## src/rtl/w_pe_pkg.sv

```systemverilog
// Shared types and helpers for the weight-register PE: forwarding directions,
// FSM states and the kernel tap index used as ROM address.
package w_pe_pkg;

   localparam logic [1:0] DIR_NONE  = 2'd0;
   localparam logic [1:0] DIR_RIGHT = 2'd1;
   localparam logic [1:0] DIR_DOWN  = 2'd2;
   localparam logic [1:0] DIR_HOME  = 2'd3;

   typedef enum logic {
      S_IDLE = 1'b0,
      S_RUN  = 1'b1
   } state_e;

   function automatic int unsigned tap_idx(input int unsigned x, input int unsigned y,
                                           input int unsigned k);
      return y * k + x;
   endfunction

endpackage

```

## src/rtl/count_n.sv

```systemverilog
// Modulo-MAX counter with an enable; carry marks the enabled cycle that wraps,
// so instances chain directly into the next counter's enable.
module count_n #(
   parameter  int MAX = 3,
   localparam int W   = (MAX > 1) ? $clog2(MAX) : 1
) (
   input  logic         clk,
   input  logic         xrst,
   input  logic         en,
   output logic [W-1:0] q,
   output logic         carry
);

   logic [W-1:0] cnt_q;
   logic [W-1:0] cnt_d;

   assign q     = cnt_q;
   assign carry = en & (cnt_q == W'(MAX - 1));

   always_comb begin
      cnt_d = cnt_q;
      if (en) begin
         cnt_d = carry ? '0 : cnt_q + 1'b1;
      end
   end

   always_ff @(posedge clk) begin
      if (xrst) begin
         cnt_q <= '0;
      end else begin
         cnt_q <= cnt_d;
      end
   end

endmodule

```

## src/rtl/w_reg_pe_param.sv

```systemverilog
// Weight-register PE: holds NCH weights for the current kernel tap, walks the
// kernel/map counters and sources weights from the ROM on map (0,0), else the chain.
module w_reg_pe_param
   import w_pe_pkg::*;
#(
   parameter  int NCH = 16,
   parameter  int DW  = 8,
   parameter  int K   = 3,
   parameter  int M   = 19,
   localparam int AW  = $clog2(K * K),
   localparam int KW  = (K > 1) ? $clog2(K) : 1,
   localparam int MW  = (M > 1) ? $clog2(M) : 1
) (
   input  logic              clk,
   input  logic              xrst,
   input  logic              start,
   input  logic              en,
   output logic [AW-1:0]     raddr,
   input  logic [NCH*DW-1:0] rdata,
   input  logic [NCH*DW-1:0] w_in,
   input  logic              w_in_valid,
   output logic [NCH*DW-1:0] w_q,
   output logic              w_q_valid,
   output logic [1:0]        fwd_dir,
   output logic [KW-1:0]     x_q,
   output logic [KW-1:0]     y_q,
   output logic [MW-1:0]     X_q,
   output logic [MW-1:0]     Y_q,
   output logic              busy,
   output logic              finish
);

   state_e            state_q, state_d;
   logic [NCH*DW-1:0] w_d;
   logic              finish_q, finish_d;
   logic              run, step, src_is_rom;
   logic              xWrap, yWrap, XWrap, YWrap;
   logic              xCarry, yCarry, XCarry, YCarry;
   logic [KW-1:0]     xNext, yNext;
   logic [MW-1:0]     XNext, YNext;

   assign run   = (state_q == S_RUN);
   assign xWrap = (x_q == KW'(K - 1));
   assign yWrap = (y_q == KW'(K - 1));
   assign XWrap = (X_q == MW'(M - 1));
   assign YWrap = (Y_q == MW'(M - 1));

   // Position after an unconditional advance; it does not depend on step, so
   // raddr and the weight source stay stable while the PE is stalled.
   always_comb begin
      xNext = xWrap ? '0 : x_q + 1'b1;
      yNext = y_q;
      XNext = X_q;
      YNext = Y_q;
      if (xWrap) begin
         yNext = yWrap ? '0 : y_q + 1'b1;
      end
      if (xWrap & yWrap) begin
         XNext = XWrap ? '0 : X_q + 1'b1;
      end
      if (xWrap & yWrap & XWrap) begin
         YNext = YWrap ? '0 : Y_q + 1'b1;
      end
   end

   assign src_is_rom = (XNext == '0) && (YNext == '0);
   assign step       = run & en & (src_is_rom | w_in_valid);
   assign raddr      = run ? AW'(tap_idx(32'(xNext), 32'(yNext), K)) : '0;

   count_n #(.MAX(K)) uCountX (.clk(clk), .xrst(xrst), .en(step),   .q(x_q), .carry(xCarry));
   count_n #(.MAX(K)) uCountY (.clk(clk), .xrst(xrst), .en(xCarry), .q(y_q), .carry(yCarry));
   count_n #(.MAX(M)) uCountMX(.clk(clk), .xrst(xrst), .en(yCarry), .q(X_q), .carry(XCarry));
   count_n #(.MAX(M)) uCountMY(.clk(clk), .xrst(xrst), .en(XCarry), .q(Y_q), .carry(YCarry));

   always_comb begin
      state_d  = state_q;
      w_d      = w_q;
      finish_d = 1'b0;
      fwd_dir  = DIR_NONE;
      case (state_q)
         S_IDLE: begin
            if (start) begin
               state_d = S_RUN;
               w_d     = rdata;
            end
         end
         S_RUN: begin
            if (step) begin
               w_d = src_is_rom ? rdata : w_in;
               if (xWrap & XWrap) begin
                  fwd_dir = DIR_HOME;
               end else if (xWrap) begin
                  fwd_dir = DIR_DOWN;
               end else begin
                  fwd_dir = DIR_RIGHT;
               end
               // Carry out of the map-row counter is the final step of the frame.
               if (YCarry) begin
                  state_d  = S_IDLE;
                  finish_d = 1'b1;
               end
            end
         end
         default: state_d = S_IDLE;
      endcase
   end

   always_ff @(posedge clk) begin
      if (xrst) begin
         state_q  <= S_IDLE;
         w_q      <= '0;
         finish_q <= 1'b0;
      end else begin
         state_q  <= state_d;
         w_q      <= w_d;
         finish_q <= finish_d;
      end
   end

   assign w_q_valid = run;
   assign busy      = (state_q != S_IDLE);
   assign finish    = finish_q;

endmodule

```

## config.mk

```make
export PLATFORM = ihp-sg13g2
export DESIGN_NAME = w_reg_pe_param
export DESIGN_NICKNAME = d
export VERILOG_FILES = /design/src/rtl/w_pe_pkg.sv /design/src/rtl/count_n.sv /design/src/rtl/w_reg_pe_param.sv
export SDC_FILE = /design/constraint.sdc
export NUM_CORES = 1
export LEC_CHECK = 0
export BUFFER_PORTS_ARGS = -buffer_cell sg13g2_buf_1
export CORE_MARGIN = 20
export CORE_UTILIZATION = 40
export CTS_BUF_LIST = sg13g2_buf_4
export CTS_CLUSTER_SIZE = 6
export DETAILED_ROUTE_END_ITERATION = 16
export HOLD_SLACK_MARGIN = 0.08
export PLACE_DENSITY_LB_ADDON = 0.12
export SLEW_MARGIN = 0
export SYNTH_ARGS = -nofsm -noshare
export SYNTH_HDL_FRONTEND = slang
export SYNTH_HIERARCHICAL = 1
export SYNTH_SLANG_ARGS = --single-unit
```

## constraint.sdc

```tcl
create_clock -name clk -period 5.15 [get_ports clk]
set_input_delay 0.7725 -clock clk [delete_from_list [all_inputs] [get_ports clk]]
set_output_delay 0.7725 -clock clk [all_outputs]
set_load 0.005 [all_outputs]
```

== Yosys cells after proc, flatten, opt, wreduce, memory -nomap -nowiden ==
Cells that the tools add are included.
Storage, ports and cells
  register bits after elaboration: 144
  logic and storage cells: 61
Operators by class
  add/sub/neg operators: 5
  multiply operators: 1
  eq/ne operators: 6
  multiplexer cells: 25
  bitwise logic cells: 12
  reduce and logical (&&, ||, !) cells: 5
Operators with widths (number)
  $mux 128: 3
  $pmux 128 s2: 1
  $mux 5: 6
  $mux 2: 9
  $add 5x1->5 const B: 2
  $eq 5x5->1 const B: 2
  $logic_not 5->1: 2
  $and 1x1->1: 9
  $add 2x1->2 const B: 2
  $add 4x2->4: 1
  $eq 2x2->1 const B: 2
  $mul 2x2->4 const B: 1
  $mux 1: 4
  $mux 4: 1
  $reduce_or 3->1: 1
  $ne 2x1->1 const B: 1
  $ne 2x2->1 const B: 1
  $not 1->1: 2
  $pmux 1 s2: 1
  $reduce_and 2->1: 1
  $logic_and 1x1->1: 1
  $or 1x1->1: 1

== Logic depth before layout (Yosys ltp) ==
Gate-level depths: netlist (run 1).
  depth after elaboration: 15
  mapped depth: 19
  gate-level depth less buffers: 15

== Cells and area by module ==
Netlist (run 1), hierarchy kept.
By module, submodules not included
  w_reg_pe_param: instances 1, cells an instance 1107, area each 17458.1 um^2, seq. area each 6368.5 um^2
  count_n at uCountMX ...: instances 2, cells an instance 28, area each 475.4 um^2, seq. area each 244.9 um^2
  count_n at uCountX ...: instances 2, cells an instance 12, area each 196.0 um^2, seq. area each 98.0 um^2

== Worst setup path before layout (run 1) ==
No wires, ideal clock.
  kind: in2reg
  start point: input port en
  end point: register finish_q, in the netlist finish
  data arrival time: 2.636 ns
  data required time: 5.031 ns
  slack: 2.396 ns
  cell stages on the path: 15
  path through: and3_1 > nand4_1 > and2_1 > buf_4 > buf_16 > inv_1 > nor2b_2 > and2_1 > nor2b_2 > and2_1 > nand2_1 > nor4_2 > nand2_1 > nor4_2 > and3_1
On the way
  cells in the longest elaborated chain, start to end: 7
  elaborated cells on any way between the ends: 9
  those cells by class: 1 x mux; 7 x bitwise; 1 x reduce/logical
Ends and longest elaborated chain
  start, declared: line w_reg_pe_param.sv:17  | input logic en,
  $and 1x1->1 (2 in series): line w_reg_pe_param.sv:67  | assign step = run & en & (src_is_rom | w_in_valid);
  named net step: line w_reg_pe_param.sv:36  | logic run, step, src_is_rom;
  $and 1x1->1: line count_n.sv:18  | assign carry = en & (cnt_q == W'(MAX - 1));
  named net xCarry: line w_reg_pe_param.sv:38  | logic xCarry, yCarry, XCarry, YCarry;
  $and 1x1->1: line count_n.sv:18
  named net yCarry: line w_reg_pe_param.sv:38
  $and 1x1->1: line count_n.sv:18
  named net XCarry: line w_reg_pe_param.sv:38
  $and 1x1->1: line count_n.sv:18
  named net YCarry: line w_reg_pe_param.sv:38
  $mux 1: line w_reg_pe_param.sv:98  | if (YCarry) begin
  end signal, assigned: line w_reg_pe_param.sv:116  | finish_q <= finish_d;
  end, declared: line w_reg_pe_param.sv:35  | logic finish_q, finish_d;
The timed path passes the listed nets, and every way through them passes these cells.
A chain may end at the register's enable or synchronous reset.

== Worst setup path after layout (run 1) ==
  start point: register uCountMX.cnt_q[0], in the netlist uCountMX/q[0]
  end point: register finish_q, in the netlist finish
On the way
  cells in the longest elaborated chain, start to end: 12
  elaborated cells on any way between the ends: 18
  those cells by class: 1 x add/sub; 1 x eq/ne; 4 x mux; 8 x bitwise; 4 x reduce/logical
Ends and longest elaborated chain
  start, declared: line count_n.sv:14  | logic [W-1:0] cnt_q;
  start signal, assigned: line count_n.sv:31  | cnt_q <= cnt_d;
  $add 5x1->5 / $eq 5x5->1 (equally long branches): line w_reg_pe_param.sv:59, w_reg_pe_param.sv:45
  $mux 5 / $and 1x1->1 (equally long branches): line w_reg_pe_param.sv:59, w_reg_pe_param.sv:61
  $mux 5 (on tied branches): line w_reg_pe_param.sv:58, w_reg_pe_param.sv:61
  $logic_not 5->1: line w_reg_pe_param.sv:66  | assign src_is_rom = (XNext == '0) && (YNext == '0);
  $logic_and 1x1->1 *: line w_reg_pe_param.sv:66
  $or 1x1->1 *: line w_reg_pe_param.sv:67
  $and 1x1->1 *: line w_reg_pe_param.sv:67
  named net step: line w_reg_pe_param.sv:36
  $and 1x1->1 *: line count_n.sv:18
  named net xCarry: line w_reg_pe_param.sv:38
  $and 1x1->1 *: line count_n.sv:18
  named net yCarry: line w_reg_pe_param.sv:38
  $and 1x1->1 *: line count_n.sv:18
  named net XCarry: line w_reg_pe_param.sv:38
  $and 1x1->1 *: line count_n.sv:18
  named net YCarry: line w_reg_pe_param.sv:38
  $mux 1 *: line w_reg_pe_param.sv:98
Mark *: on every way through the listed nets, which the timed path passes. The rest lies on a longest branch.

==> results of run 1 <==
registers in the layout, indices dropped and copies added (netlist names):
name        flops
uCountMX/q      5
busy            1
w_q           128
uCountX/q       2
uCountY/q       2
uCountMY/q      5
finish          1
worst max-delay path by stage:
stage,startpoint,endpoint,slack (ns),cells past startpoint
2_1_floorplan,en,finish,2.40,15
3_3_place_gp,en,finish,2.15,14
3_5_place_dp,en,finish,2.13,14
4_1_cts,uCountMX/q[0],finish,2.25,16
5_1_grt,uCountMX/q[0],finish,1.98,16
6_report,uCountMX/q[0],finish,2.22,16
cell usage after synthesis (all sizes together), types with 6 or more instances:
| cell | n | area [um^2] |
|---|---|---|
| a21oi | 8 | 83.5 |
| a221oi | 259 | 3760 |
| and2 | 132 | 1200 |
| and3 | 131 | 1660 |
| buf | 152 | 1960 |
| dfrbpq | 144 | 7050 |
| inv | 14 | 79.8 |
| nand2 | 10 | 72.6 |
| nand3 | 9 | 81.6 |
| nand4 | 8 | 87.1 |
| nor2 | 139 | 1020 |
| nor2b | 137 | 1260 |
| o21ai | 11 | 99.8 |
| xor2 | 6 | 87.1 |
through the flow:
step           instance area (um^2)  power, W  hold slack [ns]  worst slack (ns)
6_report                      23200   0.00278            0.343              2.22
4_1_cts                       23200   0.00279            0.347              2.25
3_3_place_gp                  22400   0.00211            0.325              2.15
3_5_place_dp                  22400   0.00212            0.330              2.13
5_1_grt                       23200   0.00290            0.363              1.98
2_1_floorplan                 19800   0.00194            0.321              2.40
layout make-up:
class,count,area [um^2]
fill,2822,22600
inverter,14,79.8
sequential,144,7050
clock inverter,16,87.1
tie,144,1050
timing repair buffer,629,4570
multi-input combinational,872,9670
clock buffer,49,711
metal layers:
| layer | GRT usage | wire length (um) | vias to the layer above | part of all wire |
|---|---|---|---|---|
| Metal1 | - | - | 5743 | - |
| Metal2 | 0.255 | 27500 | 5212 | 0.49 |
| Metal3 | 0.183 | 26800 | 223 | 0.48 |
| Metal4 | 0.00139 | 1380 | 0 | 0.025 |
| Metal5 | 0 | 0 | - | 0 |
cell families (layout without fill, tap and decap cells):
family,count (synthesis),after routing
compound gates,280,280
xor+xnor,11,11
buf+inv,166,708
flops,144,144
other cells,5,144
simple gates,581,581
power breakdown:
part           total, W  internal (W)  switching [W]
combinational  0.000426      0.000192       0.000234
sequential      0.00168       0.00163      0.0000461
clock          0.000672      0.000357       0.000314
worst max-delay path, cell delays in order (launching register included):
cell and delay, ns:
dfrbpq_1 0.21, buf_1 0.14, nor2_2 0.07, nand4_1 0.19, o21ai_1 0.20, nand4_1 0.16
and2_1 0.18, inv_1 0.13, nor2b_2 0.15, and2_1 0.14, nor2b_2 0.14, and2_1 0.17
nand2_1 0.10, nor4_2 0.29, nand2_1 0.16, nor4_2 0.21, and3_1 0.17
==> flow_metrics.tcl, run 1 <==
set metrics [dict create \
    dp_hpwl_um 46100 \
    cts_tree "built" \
    hold_path_class "reg -> reg" \
    pin_count 412 \
    drive_gt1_frac 0.0332 \
    synth_comb_area_leader "simple AND/OR/NAND/NOR gates" \
    synth-simple-area-share 0.295 \
    num_rows 56 \
    synth_seq_cells 144 \
    arrival_ns 3.20 \
    taps 0 \
    cts.sinks 144 \
    status "complete, but fails checks" \
    fin_crit_sh 0.569 \
    netlist_area_um2 18800 \
    ff2ff_path_depth 16 \
    postCtsSetupBuffers 0 \
    nets 2115 \
    hold_depth 2 \
    routed_wl_um 55600 \
    wl_per_cell_um 29.8 \
    root_buffer "buf_4" \
    rsz0062_at_grt "false" \
    syn_inst 1187 \
    grt_pass1_wl_um 82500 \
    cap_violations 0 \
    ys.flop_type "dfrbpq_1" \
    htree_levels 5 \
    dieArea_um2 65900 \
    gr-total-overflow 0 \
    avgViaCountPerCell 5.98 \
    final_common_cell "buf_1" \
    drc 0 \
    endpoint_kind "flop" \
    n_antenna_cell 0 \
    start_kind "flop" \
    chipHeight_um 257 \
    numPortBuffers 411 \
    synth-compound-area-share 0.211 \
    drt-initial-drc-count 652 \
    instances_no_fill 1868 \
    grt_max_degree 17 \
    ant_nets 0 \
    ctsResizeCount 0 \
    yosys_warnings 7 \
    slew_violations 0 \
    insertion_delay_ns 0.40 \
    hold_start "w_q[87]" \
    synth.distinct_cells 31 \
    numCtsBuffers 49 \
    worst-setup-path-type "reg -> reg" \
    crit_required_ns 5.42 \
    synth.area.mux_share 0 \
    syn_area_per_cell_um2 15.8 \
    p_leak_nw 1490 \
    first_global_vias 11600 \
    worstPathMaxFanout 8 \
    relSlewSlack 0.842 \
    globalplace.congestion 0.596 \
    hold_viol_final 0 \
    via_count 11200 \
    layout_common_cells "buf_1 (629), a221oi_1 (259), dfrbpq_1 (144), tiehi (144), nor2_1 (136)" \
    track_usage 0.108 \
    reg2reg_slack_ns 2.22 \
    power.density_nw_per_um2 120 \
    clk_path_buf_depth 3 \
    start_util 0.410 \
    final_core_util 0.507 \
    fmax_mhz 341 \
    place_inst 1803 \
    path_clk_slew_ns 0.05 \
    regToRegEndpoint "finish" \
    hold_end "w_q[87]" \
    cts_hold_buf 0 \
    antenna_found_initial 0 \
    setup_violations 0 \
    period_needed_ns 2.93 \
    seq_area_frac_synth 0.375 \
    timing.rr.start "uCountMX/q[0]" \
    drv_fanout 1 \
    violations "max-fanout violations" \
    peakVddDrop_mv 1.98 \
    fin_worst_skew_ns 0.0163 \
    synthXorXnorAreaFrac 0.00849 \
    tns_ns 0 \
    area_delta_synth_final_pct 23.5 \
    tightest_slew_ns 0.397 \
    dieWidth_um 257 \
    fp.coreArea_um2 45800 \
    first_pass_iters 5 \
]
No activity file was read; power rests on OpenSTA's default activity.
==> inputs of run 2 (changes only) <==
Clock period 5.15 ns to 2.7 ns, I/O delays scaled along.
==> run 2 against run 1 <==
Net effect: wire length rose by 2.9%; via count grew 0.78%; non-clock buffer count increased by 3; largest power group unchanged; critical path depth down 1; the flow still finishes with violations (max-fanout violations); clock power up 92%; largest cell class unchanged.
==> flow_metrics.tcl, run 2 (synthesis results as in run 1) <==
set metrics [dict create \
    status "complete, but fails checks" \
    violations "max-fanout violations" \
    first_global_vias 11800 \
    dp_hpwl_um 47300 \
    crit_required_ns 2.94 \
    taps 0 \
    insertion_delay_ns 0.39 \
    tightest_slew_ns 0.351 \
    hold_path_class "in -> reg" \
    drt-initial-drc-count 648 \
    largest_register_ff_count 128 \
    hold_viol_final 0 \
    layout_common_cells "buf_1 (619), a221oi_1 (259), tiehi (144)" \
    cp_top_family "simple AND/OR/NAND/NOR gates" \
    globalplace.congestion 0.600 \
    relSlewSlack 0.860 \
    worst-setup-path-type "reg -> reg" \
    wl_per_cell_um 30.6 \
    nets 2118 \
    pin_count 412 \
    numCtsBuffers 49 \
    power.density_nw_per_um2 228 \
    slew_violations 0 \
    ant_nets 0 \
    fill_cells 2794 \
    track_usage 0.111 \
    numPortBuffers 411 \
    fin_worst_skew_ns 0.0111 \
    chipHeight_um 257 \
    avgViaCountPerCell 6.02 \
    start_kind "flop" \
    cpMostUsedCell "nand4_1" \
    htree_levels 5 \
    start_util 0.410 \
    antenna_found_initial 0 \
    endpoint_kind "flop" \
    tns_ns 0 \
    dieArea_um2 65900 \
    area_delta_synth_final_pct 23.8 \
    holdWs_ns 0.262 \
    dieWidth_um 257 \
    arrival_ns 2.74 \
    path_clk_slew_ns 0.04 \
    drv_fanout 1 \
    final_common_cell "buf_1" \
    root_buffer "buf_4" \
    routed_wl_um 57200 \
    via_count 11300 \
    drc 0 \
    crit_buf_inv 3 \
    p_leak_nw 1490 \
    cts_hold_buf 0 \
    cts_tree "built" \
    cp_slowest_cell "dfrbpq_1" \
    crit_path_cell_trace "nand4_1 > a221oi_1 > buf_2 > nand4_1 > and2_1 > inv_2 > nor2b_2 > and2_1 > nor2b_2 > and2_2 > nand2_1 > nor4_2 > buf_4 > nand4_1 > a221oi_1" \
    fp.coreArea_um2 45800 \
    cap_violations 0 \
    grt_pass1_wl_um 84700 \
    gr-total-overflow 0 \
    rsz0062_at_grt "false" \
    period_needed_ns 2.50 \
    slowest_delay_ns 0.26 \
    clk_path_buf_depth 3 \
    peakVddDrop_mv 2.91 \
    num_rows 56 \
    drive_gt1_frac 0.0428 \
    cts.sinks 144 \
    grt_max_degree 17 \
    fmax_mhz 400 \
    first_pass_iters 4 \
    n_antenna_cell 0 \
    worstPathMaxFanout 7 \
    fin_crit_sh 0.925 \
    setup_violations 0 \
    regMostFlops "w_q" \
]
==> run 2: changes by cell type in the layout (fill, tap and decap cells not counted) <==
cell,before,now
buf_1,629,619
buf_2,0,10
buf_4,49,52
dfrbpq_1,144,141
dfrbpq_2,0,3
and2_1,132,131
and2_2,0,1
inv_1,28,27
inv_2,2,3
==> run 2: where the power goes <==
part / switching (W) / internal, W
sequential: 0.0000887 / 0.00311
combinational: 0.000454 / 0.000369
clock: 0.000607 / 0.000681
==> run 2: layout make-up <==
type,instances,area (um^2),share of cell area
multi-input cells,872,9670,0.415
flip-flops and latches,144,7060,0.303
repair buffers,632,4630,0.199
tie cells,144,1050,0.0449
clock buffers,49,711,0.0305
clock inverters,16,87.1,0.00374
inverters,14,81.6,0.00351
==> run 2: per-stage QoR <==
| step | total power (W) | std cells | cell area, um^2 | setup WS (ns) | utilization |
|---|---|---|---|---|---|
| 2_1_floorplan | 0.00370 | 1326 | 19800 | 0.117 | - |
| 3_3_place_gp | 0.00404 | 1804 | 22500 | 0.166 | 0.490 |
| 3_5_place_dp | 0.00406 | 1805 | 22500 | 0.0659 | 0.490 |
| 4_1_cts | 0.00534 | 1870 | 23300 | 0.0358 | 0.508 |
| 5_1_grt | 0.00557 | 1871 | 23300 | 0.00928 | 0.508 |
| 6_report | 0.00531 | 1871 | 23300 | 0.201 | 0.508 |
==> run 2: repair_timing <==
item | CTS | global route
setup endpoints to repair | 0 | 7
gates resized for setup | 0 | 7
setup buffers | 0 | 1
==> run 2: worst register-to-register path, stage delays in order (launching register included) <==
cell	delay [ns]
dfrbpq_1	0.26
nand4_1	0.13
a221oi_1	0.18
buf_2	0.13
nand4_1	0.13
and2_1	0.15
inv_2	0.08
nor2b_2	0.13
and2_1	0.15
nor2b_2	0.15
and2_2	0.16
nand2_1	0.09
nor4_2	0.14
buf_4	0.16
nand4_1	0.13
a221oi_1	0.18
==> run 2: worst paths after layout <==
check                      from             to  slack, ns  cells past startpoint
setup / recovery  uCountMY/q[4]  uCountMY/q[4]       0.20                     15
hold / removal            start           busy       0.26                      3
setup reg to reg  uCountMY/q[4]  uCountMY/q[4]       0.20                     15
hold reg to reg         w_q[19]        w_q[19]       0.34                      2
==> run 2: per-layer routing <==
layer   vias to the layer above  GRT usage  wire, um
Metal5                        -          0         0
Metal4                        0    0.00344      1550
Metal3                      282      0.194     28000
Metal2                     5240      0.254     27700
Metal1                     5743          -         -
==> inputs of run 3 (changes only) <==
Settings changed: SYNTH_HIERARCHICAL 1 to default.
Clock period 2.7 ns to 2.8 ns, I/O delays scaled along.
==> run 3 against run 2 <==
Net effect: the flow still finishes with violations (max-fanout violations); sequential share of layout area up 3.6 points; worst hold slack improved by 0.045 ns; wire length down 30%; final cell count shrank 20%; largest power group unchanged.
==> flow_metrics.tcl, run 3 <==
set metrics [dict create \
    fin_worst_skew_ns 0.0112 \
    regMostFlops "w_q" \
    num_rows 53 \
    drive_gt1_frac 0.269 \
    ctsResizeCount 0 \
    synth_comb_area_leader "simple AND/OR/NAND/NOR gates" \
    first_pass_iters 4 \
    clk_path_buf_depth 3 \
    syn_area_per_cell_um2 19.9 \
    synth-compound-area-share 0.0170 \
    final_area_um2 20800 \
    endpoint_kind "output port" \
    track_usage 0.0865 \
    ys.flop_type "dfrbpq_1" \
    cp_top_family "simple AND/OR/NAND/NOR gates" \
    fmax_mhz 463 \
    antenna_found_initial 0 \
    tightest_slew_ns 0.404 \
    final_common_cell "buf_1" \
    tns_ns 0 \
    fp.coreArea_um2 41100 \
    grt_max_degree 17 \
    period_needed_ns 2.16 \
    yosys_warnings 1 \
    taps 0 \
    cp_slowest_cell "dfrbpq_1" \
    gr-total-overflow 0 \
    relSlewSlack 0.839 \
    first_global_vias 8063 \
    cts_hold_buf 0 \
    via_count 7394 \
    netlist_area_um2 16900 \
    p_leak_nw 1360 \
    fin_crit_sh 0.771 \
    crit_path_cell_trace "nand3_1 > nor4_2 > a21oi_2 > o21ai_1 > nand3_1 > a21oi_1 > buf_1" \
    n_antenna_cell 0 \
    root_buffer "buf_4" \
    hold_path_class "reg -> reg" \
    htree_levels 5 \
    largest_register_ff_count 128 \
    synth.area.mux_share 0.140 \
    synthXorXnorAreaFrac 0.00688 \
    crit_required_ns 2.38 \
    area_delta_synth_final_pct 23.1 \
    yosysTopAreaCell "dfrbpq_1" \
    synthMostInstantiatedCell "nor2_2" \
    violations "max-fanout violations" \
    rsz0062_at_grt "false" \
    synth_top_area_frac 0.418 \
    globalplace.congestion 0.621 \
    insertion_delay_ns 0.39 \
    numCtsBuffers 49 \
    synth-simple-area-share 0.317 \
    syn_inst 847 \
    cts_tree "built" \
    path_clk_slew_ns 0.04 \
    layout_common_cells "buf_1 (506), nor2_2 (220), dfrbpq_1 (144), tiehi (144), mux2_1 (130)" \
    worst-setup-path-type "reg -> out" \
    start_util 0.411 \
    dieWidth_um 245 \
    fill_cells 2449 \
    cts.sinks 144 \
    wl_per_cell_um 27.0 \
    instances_no_fill 1492 \
    hold_viol_final 0 \
    drv_fanout 1 \
    nets 1739 \
    routed_wl_um 40300 \
    chipHeight_um 245 \
    slowest_delay_ns 0.26 \
    synth_area_leaders "dfrbpq_1 (42%), nor2_2 (14%), mux2_1 (14%)" \
    postCtsSetupBuffers 0 \
    power.density_nw_per_um2 238 \
    power_w 0.00494 \
    avgViaCountPerCell 4.96 \
    status "complete, but fails checks" \
    synth_common_cells "nor2_2 (220), dfrbpq_1 (144), mux2_1 (130)" \
    peakVddDrop_mv 3.03 \
    placed_area_um2 20000 \
    ant_nets 0 \
    drc 0 \
    synth_seq_cells 144 \
    dp_hpwl_um 33800 \
    synth.distinct_cells 36 \
    start_kind "flop" \
    drt-initial-drc-count 229 \
    setup_violations 0 \
    cpMostUsedCell "nand3_1" \
    arrival_ns 1.74 \
    dieArea_um2 60200 \
    slew_violations 0 \
    grt_pass1_wl_um 59000 \
    seq_area_frac_synth 0.418 \
    cap_violations 0 \
    worstPathMaxFanout 8 \
    numPortBuffers 411 \
    place_inst 1427 \
    crit_buf_inv 1 \
    pin_count 412 \
]
## run 3: cell count changes in the layout (fill, tap and decap cells not counted), sizes merged, moves of 4 or more
cell	previous run	this run
and3	131	1
mux2	0	130
a221oi	259	2
buf	681	560
nand4	8	3
and2	132	4
nor2b	137	7
nor2	139	272
nand3	9	4
xor2	6	1
a21oi	8	14
nor3	5	136
o21ai	11	7
inv	30	23
## run 3: metrics by stage
stage | setup slack [ns] | hold slack [ns] | utilization
detailed placement | 0.732 | 0.296 | 0.486
finish | 0.641 | 0.306 | 0.506
CTS | 0.615 | 0.270 | 0.506
floorplan | 1.30 | 0.292 | -
global route | 0.451 | 0.250 | 0.506
global placement | 0.804 | 0.294 | 0.486
## run 3: cell type report
class / instances / area (um^2) / share of cell area
Clock buffer: 49 / 711 / 0.0342
Clock inverter: 16 / 87.1 / 0.00419
Inverter: 7 / 39.9 / 0.00192
Multi-Input combinational cell: 621 / 8120 / 0.391
Sequential cell: 144 / 7050 / 0.340
Tie cell: 144 / 1050 / 0.0503
Timing Repair Buffer: 511 / 3720 / 0.179
## run 3: layer usage
metal | global-route usage | wire length [um] | part of all wire
Metal5 | 0 | 0 | 0
Metal4 | 0.0000719 | 351 | 0.0087
Metal3 | 0.145 | 18800 | 0.47
Metal2 | 0.208 | 21100 | 0.52
## run 3: report_power, final
group | switching, W | internal [W]
sequential | 0.0000665 | 0.00297
combinational | 0.000381 | 0.000297
clock | 0.000564 | 0.000656
## run 3: cells by family after synthesis
family,after synthesis
AO/OA/AOI/OAI,27
XOR/XNOR,8
buffers and inverters,81
flip-flops,144
multiplexers,130
other,1
AND/OR/NAND/NOR,456
## run 3: final timing paths
check	start	to	slack (ns)	cells after the start
setup reg to reg	uCountMX.q[1]	w_q[1]	0.73	10
setup / recovery	uCountMX.q[1]	fwd_dir[0]	0.64	7
hold reg to reg	w_q[66]	w_q[66]	0.31	2
hold / removal	w_q[66]	w_q[66]	0.31	2
## run 3: worst reg2reg max path, stage delays in order, from the launching register on
cell and delay, ns:
dfrbpq_1 0.26, nand3_1 0.16, nor4_2 0.20, a21o_2 0.14, a21oi_2 0.06, a221oi_1 0.18
buf_1 0.28, buf_1 0.24, buf_1 0.28, nor2_2 0.08, nor3_2 0.06
